$ cat src/rtl/autosym_pkg.sv
// Shared types and defaults for the autosym input-reduction block.
package autosym_pkg;

    localparam int unsigned N_IN_DEF  = 16;
    localparam int unsigned N_OUT_DEF = 7;
    localparam int unsigned VC_W      = 16;

    typedef enum logic [1:0] {
        ST_CFG   = 2'd0,
        ST_RUN   = 2'd1,
        ST_DRAIN = 2'd2
    } state_e;

    // Config address width: rows 0..n_out-1 plus one offset slot at n_out.
    function automatic int unsigned aw_calc(input int unsigned n_out);
        return (n_out < 1) ? 1 : $clog2(n_out + 1);
    endfunction

endpackage

$ cat src/rtl/autosym_parity.sv
// One output bit of the reduction: parity of the masked input, flipped by the offset bit.
module autosym_parity #(
    parameter int unsigned N_IN = 16
) (
    input  logic [N_IN-1:0] i_row,
    input  logic [N_IN-1:0] i_data,
    input  logic            i_ofs,
    output logic            o_par_c
);

    assign o_par_c = (^(i_row & i_data)) ^ i_ofs;

endmodule

$ cat src/rtl/autosym_reducer.sv
// Affine GF(2) reduction of an N_IN-bit vector onto N_OUT bits, with a
// configurable matrix/offset and a CFG/RUN/DRAIN streaming controller.
module autosym_reducer
    import autosym_pkg::*;
#(
    parameter  int unsigned N_IN  = N_IN_DEF,
    parameter  int unsigned N_OUT = N_OUT_DEF,
    localparam int unsigned AW    = aw_calc(N_OUT)
) (
    input  logic             clk,
    input  logic             rst_n,
    input  logic             cfg_we,
    input  logic [AW-1:0]    cfg_addr,
    input  logic [N_IN-1:0]  cfg_data,
    input  logic             start,
    input  logic             stop,
    input  logic             in_valid,
    output logic             in_ready,
    input  logic [N_IN-1:0]  in_data,
    output logic             out_valid,
    input  logic             out_ready,
    output logic [N_OUT-1:0] out_data,
    output logic             busy,
    output logic [VC_W-1:0]  vec_count
);

    state_e            r_state;
    state_e            w_next_state;
    logic              w_in_ready;
    logic              r_out_valid;
    logic [N_OUT-1:0]  r_out_data;
    logic [VC_W-1:0]   r_vec_count;
    logic [N_IN-1:0]   r_row [N_OUT];
    logic [N_OUT-1:0]  r_ofs;
    logic [N_OUT-1:0]  w_result;
    logic              w_accept;
    logic              w_out_hs;
    logic              w_cfg_wr;
    logic              w_start_cfg;

    for (genvar j = 0; j < N_OUT; j++) begin : g_par
        autosym_parity #(.N_IN(N_IN)) u_parity (
            .i_row   (r_row[j]),
            .i_data  (in_data),
            .i_ofs   (r_ofs[j]),
            .o_par_c (w_result[j])
        );
    end

    assign w_accept    = in_valid && w_in_ready;
    assign w_out_hs    = r_out_valid && out_ready;
    assign w_cfg_wr    = (r_state == ST_CFG) && cfg_we;
    assign w_start_cfg = (r_state == ST_CFG) && start;

    // State register
    always_ff @(posedge clk or negedge rst_n) begin
        if (!rst_n) begin
            r_state <= ST_CFG;
        end else begin
            r_state <= w_next_state;
        end
    end

    // Next state and upstream ready; DRAIN exits once nothing is left to hand off
    always_comb begin
        w_next_state = r_state;
        w_in_ready   = 1'b0;
        case (r_state)
            ST_CFG: begin
                if (start) begin
                    w_next_state = ST_RUN;
                end
            end
            ST_RUN: begin
                w_in_ready = (!r_out_valid || out_ready) && !stop;
                if (stop) begin
                    w_next_state = ST_DRAIN;
                end
            end
            ST_DRAIN: begin
                if (!r_out_valid || out_ready) begin
                    w_next_state = ST_CFG;
                end
            end
            default: begin
                w_next_state = ST_CFG;
            end
        endcase
    end

    // Output slot: a new accept wins over a completing handshake
    always_ff @(posedge clk or negedge rst_n) begin
        if (!rst_n) begin
            r_out_valid <= 1'b0;
            r_out_data  <= '0;
        end else begin
            if (w_accept) begin
                r_out_valid <= 1'b1;
                r_out_data  <= w_result;
            end else if (w_out_hs) begin
                r_out_valid <= 1'b0;
            end
        end
    end

    // Completed-handshake counter, cleared when a run starts
    always_ff @(posedge clk or negedge rst_n) begin
        if (!rst_n) begin
            r_vec_count <= '0;
        end else if (w_start_cfg) begin
            r_vec_count <= '0;
        end else if (w_out_hs && (r_vec_count != {VC_W{1'b1}})) begin
            r_vec_count <= r_vec_count + VC_W'(1);
        end
    end

    // Matrix rows and offset; reset gives the identity projection
    always_ff @(posedge clk or negedge rst_n) begin
        if (!rst_n) begin
            for (int j = 0; j < N_OUT; j++) begin
                r_row[j] <= N_IN'(1) << j;
            end
            r_ofs <= '0;
        end else begin
            for (int j = 0; j < N_OUT; j++) begin
                if (w_cfg_wr && (cfg_addr == AW'(j))) begin
                    r_row[j] <= cfg_data;
                end
            end
            if (w_cfg_wr && (cfg_addr == AW'(N_OUT))) begin
                r_ofs <= cfg_data[N_OUT-1:0];
            end
        end
    end

    assign in_ready  = w_in_ready;
    assign out_valid = r_out_valid;
    assign out_data  = r_out_data;
    assign vec_count = r_vec_count;
    assign busy      = (r_state != ST_CFG);

endmodule

$ cat config.mk
export PLATFORM = ihp-sg13g2
export DESIGN_NAME = autosym_reducer
export DESIGN_NICKNAME = d
export VERILOG_FILES = /design/src/rtl/autosym_pkg.sv /design/src/rtl/autosym_parity.sv /design/src/rtl/autosym_reducer.sv
export SDC_FILE = /design/constraint.sdc
export NUM_CORES = 1
export LEC_CHECK = 0
export ABC_AREA = 0
export BUFFER_PORTS_ARGS = -buffer_cell sg13g2_buf_2
export CORE_ASPECT_RATIO = 1.2
export CORE_UTILIZATION = 35
export CTS_CLUSTER_SIZE = 6
export DETAILED_ROUTE_END_ITERATION = 8
export HOLD_SLACK_MARGIN = 0.15
export PLACE_DENSITY = 0.57
export SLEW_MARGIN = 20
export SYNTH_ARGS = -nofsm -noshare
export SYNTH_HDL_FRONTEND = slang
export SYNTH_SLANG_ARGS = --single-unit
$ cat constraint.sdc
create_clock -name clk -period 1.6 [get_ports clk]
set_clock_uncertainty 0.05 [all_clocks]
set_input_delay 0.32 -clock clk [delete_from_list [all_inputs] [get_ports clk]]
set_output_delay 0.32 -clock clk [all_outputs]
set_load 0.01 [all_outputs]
==> results of run 1 <==
==> worst max-delay path, stage by stage <==
cell and delay, ns:
dlygate4sd3_1 0.34, buf_2 0.09, nor2b_1 0.06, nor4_1 0.20, buf_2 0.15
==> registers in the layout (all words and copies together), names as in the netlist <==
signal,count
out_data,7
out_valid,1
r_ofs,7
r_row,112
r_state,2
vec_count,16
==> logic make-up (layout without fill, tap and decap cells) <==
group           after synthesis  in the layout  share of synthesized area [%]
mux                         112            112                           15.5
simple gates                192            192                           11.8
flops                       145            145                           54.0
buf+inv                      57            210                           3.75
xor+xnor                    124            124                           13.7
compound gates               19             19                           1.31
==> report_power, final <==
group / internal, mW / switching, mW
clock: 2.99 / 1.33
sequential: 7.04 / 0.565
combinational: 2.11 / 1.79
total: 12.1 / 3.68
==> cell type report <==
type | instances | area, µm² | area share, %
clock buffer | 49 | 1500 | 9.58
clock inverter | 15 | 81.6 | 0.520
inverter | 6 | 32.7 | 0.208
multi-input combinational | 447 | 5550 | 35.4
sequential | 145 | 7100 | 45.3
timing repair buffer | 140 | 1420 | 9.07
==> cells in the final DEF, fill, tap and decap left out, types with 16 or more instances in the layout <==
cell type	synthesis	final
inv_1	6	21
buf_16	0	16
xor2_1	28	28
buf_2	21	77
dlygate4sd3_1	0	21
dfrbpq_1	145	145
nand2_1	127	127
mux2_1	112	112
o21ai_1	16	16
nor2_1	17	17
buf_8	1	36
xnor2_1	96	96
buf_1	24	35
==> worst paths after layout <==
check / startpoint / to / slack [ns]
setup / recovery: out_ready / in_ready / 0.06
hold / removal: in_valid / out_valid$_DFFE_PN0P_ / 0.18
setup reg to reg: vec_count[0]$_DFFE_PN0P_ / vec_count[9]$_DFFE_PN0P_ / 0.14
hold reg to reg: r_row[81]$_DFFE_PN1P_ / r_row[81]$_DFFE_PN1P_ / 0.23
max in group asynchronous: rst_n / r_row[4]$_DFFE_PN0P_ / 0.47
min in group asynchronous: rst_n / r_row[102]$_DFFE_PN0P_ / 0.50
==> cells in the mapped netlist, drive strengths merged <==
library cell | n | area, µm²
nand2b | 6 | 54.4
dfrbpq | 145 | 7100
buf | 51 | 461
nor4 | 2 | 32.7
nor2 | 20 | 156
nand4 | 8 | 87.1
nand2 | 129 | 943
nor2b | 6 | 54.4
or2 | 1 | 9.07
mux2 | 112 | 2030
xor2 | 28 | 406
nand3 | 8 | 72.6
and4 | 2 | 30.8
and2 | 3 | 27.2
inv | 6 | 32.7
o21ai | 16 | 145
a21oi | 3 | 27.2
nor3 | 7 | 78.0
xnor2 | 96 | 1390
==> metal layers <==
metal | wire [µm] | share of wire (%) | global-route usage (%)
Metal2 | 15300 | 56 | 18.2
Metal3 | 11700 | 43 | 10.8
Metal4 | 324 | 1.2 | 0
Metal5 | 0 | 0 | 0
==> repair_timing <==
item | CTS | global route
endpoints found under the setup margin | 0 | 0
endpoints found under the hold margin | 86 | 0
resized for setup | 0 | 0
setup buffers | 0 | 0
hold buffers | 21 | 0
==> run metrics, run 1 <==
Residual DRC=0; number of synthesized register bits=145; Taps Inserted=0; Slew @ Worst Pin=0.398 ns; startpoint type of the worst setup path=primary input; Worst Path Max Fanout=3; final worst slack=0.0576 ns; register area share after synthesis=54.0%; Boundary Pins=68; Clk Latency, worst-skew pair=0.38 ns; vias in the first global route=5347; library cells used by synthesis=27; Final Cycle Share=96.4%; Synth Net Count=691; hold path depth=3; GR Util All Layers=7.06%; dpl cell area=0.0138 mm²; via count=4955; outcome=finished with violations; I/O Buffers=67; worst min-delay path class=in -> reg; initial core utilization=35.8%; final setup fails=0; RSZ-0062 raised after global routing=false; Setup CP Type=in -> out; routability congestion estimate=0.475; critical path required time=1.23 ns; final net count=831; Clk pin slew, worst setup/hold paths=0.02 ns; initial antenna violation count=0; FP Rows=55; area growth from synthesis to layout=19.4%; Max Cap Viol=0; CTS tree=done; FILL cells=2179; post-route antenna net violation count=0; cells after synthesis=649; Overflow after GRT=0; minimum clock period=1.54 ns; first-pass GRT wire length=40500 µm; iteration count of the initial detailed-routing pass=4; die area=0.0524 mm²; Routed WL=27400 µm; Avg Inst Size Synth=20.3 µm²; setup tns final=0 ns; Pwr Density=1010 mW/mm²; Num CTS Buffers=49; clock sink total=145; max-fanout violation count=1; violated checks=fanout limit; CTS max path bufs=3; utilization after layout=42.7%; H-tree levels=5; vias per inst=6.18; Fmax=0.648 GHz; post-DR wirelength/cell=34.1 µm; die height=247 µm; Peak supply drop=0.0242 V; Tot Pwr=15.8 mW; initial DRC count=259; Leak=1420 nW; Finished Cell Area=0.0157 mm²; DP Wirelength=20900 µm; CP Capture Type=output port; synth warn=1; Final Instance Count excl. Fillers=802; share of layout cells above drive strength 1=17.7%; Die W=212 µm; Syn Std Cell Area=0.0131 mm²; largest net degree at the start of global routing=17; Fin. Hold Viols=0; core region area=0.0367 mm²; hold slack=0.176 ns; dpl ws=0.0838 ns; fin. max-slew vios=0; FF-to-FF path depth=6; diode count=0; crit path DAT=1.17 ns; Max-slew headroom=84.1%; Clock Tree Root=buf_8; Placed Cells=717
Power figures use the tool's default switching activity.
==> run 2, diff against run 1 <==
--- a/config.mk
+++ b/config.mk
@@ -9,6 +9,7 @@
 export BUFFER_PORTS_ARGS = -buffer_cell sg13g2_buf_2
 export CORE_ASPECT_RATIO = 1.2
 export CORE_UTILIZATION = 35
+export CTS_BUF_LIST = sg13g2_buf_2 sg13g2_buf_4 sg13g2_buf_8
 export CTS_CLUSTER_SIZE = 6
 export DETAILED_ROUTE_END_ITERATION = 8
 export HOLD_SLACK_MARGIN = 0.15
==> run metrics, run 2 (synthesis gave the netlist of run 1 again) <==
max reg flops=112; FILL cells=2231; Worst setup endpoint=vec_count[9]$_DFFE_PN0P_; RSZ-0062 raised after global routing=false; initial antenna violation count=0; final net count=810; Int Pwr=11.4 mW; vias in the first global route=5262; clock sink total=145; most frequent cells in the layout=dfrbpq_1, nand2_1, mux2_1; Clock Tree Root=buf_8; Fin. Hold Viols=0; Overflow after GRT=0; Placed Cells=717; Final Cycle Share=91.6%; crit path DAT=1.60 ns; die height=247 µm; dpl ws=0.0838 ns; Peak supply drop=0.0250 V; Worst path max stage delay=0.24 ns; share of layout cells above drive strength 1=18.2%; CTS max path bufs=3; Residual DRC=0; via count=4858; Pwr Density=996 mW/mm²; Taps Inserted=0; final setup fails=0; cts repair resizes=0; Num CTS Buffers=49; die area=0.0524 mm²; net load switching power=3.57 mW; largest net degree at the start of global routing=17; Reg-to-Reg End=vec_count[9]$_DFFE_PN0P_; Final Instance Count excl. Fillers=781; diode count=0; r2r startpoint=vec_count[0]$_DFFE_PN0P_; first-pass GRT wire length=40200 µm; WP depth=6; post-DR wirelength/cell=34.9 µm; Boundary Pins=68; core region area=0.0367 mm²; Setup CP Type=reg -> reg; routability congestion estimate=0.475; Die W=212 µm; clock power share=23.2%; switching share of power=23.9%; Fmax=0.682 GHz; initial DRC count=234; Max Cap Viol=0; worst min-delay path class=in -> reg; Gate power share=26.0%; CP delay by family, top=simple AND/OR/NAND/NOR gates; worst-path cell chain=and4_2, nand3_1, nor3_2, nand4_1, xor2_1, nor2_2; sequential group share of total power=50.8%; Leak=1450 nW; Max stage delay cell, worst path=dfrbpq_1; DP Wirelength=20900 µm; post-route antenna net violation count=0; Max-slew headroom=84.7%; initial core utilization=35.8%; Worst Path Max Fanout=6; Routed WL=27200 µm; CP Capture Type=flop; critical path required time=1.74 ns; post-CTS setup buffer count=0; minimum clock period=1.47 ns; Slew @ Worst Pin=0.385 ns; Worst R2R Setup Slack=0.13 ns; setup tns final=0 ns; startpoint type of the worst setup path=flop; FP Rows=55; vias per inst=6.22; largest register by flop count=r_row; commonest non-fill, non-tap cell in the layout=dfrbpq_1; outcome=finished with violations; GR Util All Layers=7.00%; fin. max-slew vios=0; CTS tree=done; FF-to-FF path depth=6; final worst slack=0.134 ns; utilization after layout=40.9%; I/O Buffers=67; iteration count of the initial detailed-routing pass=4; violated checks=fanout limit; CP bufs+invs=0; max-fanout violation count=1; area growth from synthesis to layout=14.1%; cts hold-fix bufs=0; hold slack=0.185 ns; Clk pin slew, worst setup/hold paths=0.03 ns; Clk Latency, worst-skew pair=0.31 ns; crit path launch=vec_count[0]$_DFFE_PN0P_; H-tree levels=5
-- run 2: cell count changes in the layout (fill, tap and decap cells not counted) --
cell / previous run / this run
dlygate4sd3_1: 21 / 0
buf_8: 36 / 52
buf_16: 16 / 0
-- run 2: layer usage --
layer | share of wire (%) | up-vias | GRT usage (%) | wire length, µm
Metal5 | 0 | - | 0 | 0
Metal4 | 0.66 | 0 | 0.226 | 181
Metal3 | 43 | 30 | 10.7 | 11700
Metal2 | 56 | 2346 | 17.8 | 15400
Metal1 | - | 2482 | - | -
-- run 2: worst min path at each step --
stage	startpoint	to	depth (start not counted)
floorplan	r_row[21]$_DFFE_PN1P_	r_row[21]$_DFFE_PN1P_	2
global placement	r_row[96]$_DFFE_PN1P_	r_row[96]$_DFFE_PN1P_	2
detailed placement	r_row[81]$_DFFE_PN1P_	r_row[81]$_DFFE_PN1P_	2
CTS	start	r_state[0]$_DFFE_PN0P_	3
global route	start	r_state[0]$_DFFE_PN0P_	3
finish	start	r_state[0]$_DFFE_PN0P_	3
-- run 2: final cells by class --
class | instances | area (µm²) | share of cell area (%)
Clock buffer | 49 | 1160 | 7.70
Clock inverter | 15 | 81.6 | 0.544
Sequential cell | 145 | 7100 | 47.3
Timing Repair Buffer | 119 | 1080 | 7.21
Multi-Input combinational cell | 447 | 5550 | 37.0
Inverter | 6 | 32.7 | 0.218
-- run 2: tightest hold or removal path, cell delays in order --
cell,delay [ns]
buf_2,0.07
o21ai_1,0.09
nor2_1,0.03
-- run 2: power groups by stage --
| stage | registers (mW) | logic (mW) | clock network, mW |
|---|---|---|---|
| 6_report | 7.60 | 3.88 | 3.47 |
| 2_1_floorplan | 7.46 | 2.99 | 0 |
| 4_1_cts | 7.61 | 3.92 | 3.49 |
| 3_5_place_dp | 7.64 | 3.89 | 0 |
| 5_1_grt | 7.72 | 4.24 | 3.68 |
| 3_3_place_gp | 7.62 | 3.85 | 0 |
-- run 2: through the flow --
| stage | area, µm² | power, mW |
|---|---|---|
| global placement | 13800 | 11.5 |
| global route | 15000 | 15.6 |
| CTS | 15000 | 15.0 |
| finish | 15000 | 15.0 |
| detailed placement | 13800 | 11.5 |
| floorplan | 13100 | 10.4 |
==> run 3, diff against run 2 <==
--- a/config.mk
+++ b/config.mk
@@ -8,12 +8,12 @@
 export ABC_AREA = 0
 export BUFFER_PORTS_ARGS = -buffer_cell sg13g2_buf_2
 export CORE_ASPECT_RATIO = 1.2
-export CORE_UTILIZATION = 35
+export CORE_UTILIZATION = 33
 export CTS_BUF_LIST = sg13g2_buf_2 sg13g2_buf_4 sg13g2_buf_8
 export CTS_CLUSTER_SIZE = 6
 export DETAILED_ROUTE_END_ITERATION = 8
 export HOLD_SLACK_MARGIN = 0.15
-export PLACE_DENSITY = 0.57
+export PLACE_DENSITY = 0.54
 export SLEW_MARGIN = 20
 export SYNTH_ARGS = -nofsm -noshare
 export SYNTH_HDL_FRONTEND = slang
==> constraint.sdc (replaced) <==
create_clock -name clk -period 1.75 [get_ports clk]
set_clock_uncertainty 0.05 [all_clocks]
set_input_delay 0.35 -clock clk [delete_from_list [all_inputs] [get_ports clk]]
set_output_delay 0.35 -clock clk [all_outputs]
set_load 0.01 [all_outputs]
==> run metrics, run 3 (synthesis gave the netlist of run 1 again) <==
FP Rows=57; cts repair resizes=0; I/O Buffers=67; Worst Path Max Fanout=5; max reg flops=112; Final Cycle Share=82.6%; Clk Latency, worst-skew pair=0.31 ns; die area=0.0551 mm²; CTS max path bufs=3; critical path required time=1.89 ns; post-route antenna net violation count=0; Leak=1610 nW; Max-slew headroom=78.7%; hold path startpoint=stop; routability congestion estimate=0.503; iteration count of the initial detailed-routing pass=4; startpoint type of the worst setup path=flop; Fin. Hold Viols=0; setup tns final=0 ns; Max Cap Viol=0; Boundary Pins=68; largest net degree at the start of global routing=17; most frequent cells in the layout=dfrbpq_1, nand2_1, mux2_1; Routed WL=27000 µm; Taps Inserted=0; commonest non-fill, non-tap cell in the layout=dfrbpq_1; Final Instance Count excl. Fillers=777; Fmax=0.692 GHz; worst min-delay path class=in -> reg; first-pass GRT wire length=40500 µm; max-fanout violation count=1; post-DR wirelength/cell=34.7 µm; vias per inst=6.15; CTS tree=done; Slew @ Worst Pin=0.534 ns; Peak supply drop=0.0157 V; initial DRC count=162; initial antenna violation count=0; r2r startpoint=r_state[1]$_DFFE_PN0P_; core region area=0.0392 mm²; DP Wirelength=20700 µm; crit path DAT=1.58 ns; Num CTS Buffers=49; Clock Tree Root=buf_8; vias in the first global route=5340; hold path depth=3; minimum clock period=1.45 ns; Clk pin slew, worst setup/hold paths=0.03 ns; GR Util All Layers=6.70%; via count=4779; Residual DRC=0; final net count=806; area growth from synthesis to layout=13.9%; diode count=0; initial core utilization=33.5%; cts hold-fix bufs=0; Placed Cells=713; share of layout cells above drive strength 1=18.8%; violated checks=fanout limit; clock sink total=145; FILL cells=2418; RSZ-0062 raised after global routing=false; Setup CP Type=reg -> reg; fin. max-slew vios=0; FF-to-FF path depth=5; die height=254 µm; outcome=finished with violations; Overflow after GRT=0; H-tree levels=5; post-CTS setup buffer count=0; largest register by flop count=r_row; crit path launch=r_state[1]$_DFFE_PN0P_; final setup fails=0; Pwr Density=911 mW/mm²; CP Capture Type=flop; Die W=217 µm
run 3: worst paths after layout:
check	to	slack [ns]
max	r_row[25]$_DFFE_PN0P_	0.30
min	r_state[1]$_DFFE_PN0P_	0.21
max reg2reg	r_row[25]$_DFFE_PN0P_	0.30
min reg2reg	r_row[66]$_DFFE_PN1P_	0.23
max in group asynchronous	r_row[7]$_DFFE_PN0P_	0.84
min in group asynchronous	r_row[58]$_DFFE_PN0P_	0.34
run 3: area by class of cell:
type	count	area, µm²	area share [%]
Clock buffer	49	1160	7.72
Clock inverter	15	81.6	0.545
Inverter	6	32.7	0.218
Multi-Input combinational cell	447	5550	37.1
Sequential cell	145	7100	47.4
Timing Repair Buffer	115	1050	7.04
run 3: power breakdown:
| part | switching [mW] | internal [mW] |
|---|---|---|
| sequential | 0.500 | 6.43 |
| combinational | 1.65 | 1.90 |
| clock | 1.08 | 2.07 |
| total | 3.23 | 10.4 |
run 3: through the flow:
| step | power (mW) | hold WS, ns | utilization [%] | area (µm²) | worst slack [ns] |
|---|---|---|---|---|---|
| 2_1_floorplan | 9.55 | 0.210 | - | 13100 | 0.450 |
| 3_3_place_gp | 10.5 | 0.220 | 35.1 | 13700 | 0.178 |
| 3_5_place_dp | 10.6 | 0.226 | 35.1 | 13700 | 0.167 |
| 4_1_cts | 13.8 | 0.185 | 38.2 | 15000 | 0.257 |
| 5_1_grt | 14.3 | 0.191 | 38.2 | 15000 | 0.168 |
| 6_report | 13.6 | 0.208 | 38.2 | 15000 | 0.304 |
run 3: per-layer routing:
layer	wire, µm	up-vias	track usage (%)
Metal3	11500	55	10.2
Metal5	20	-	0
Metal2	14900	2248	17.2
Metal4	596	6	0.104
Metal1	-	2470	-
run 3: worst max-delay path, stage by stage (launching register included):
cell and delay (ns):
dfrbpq_1 0.21, nor2_2 0.08, buf_1 0.14, nand4_1 0.48, buf_4 0.23, mux2_1 0.14
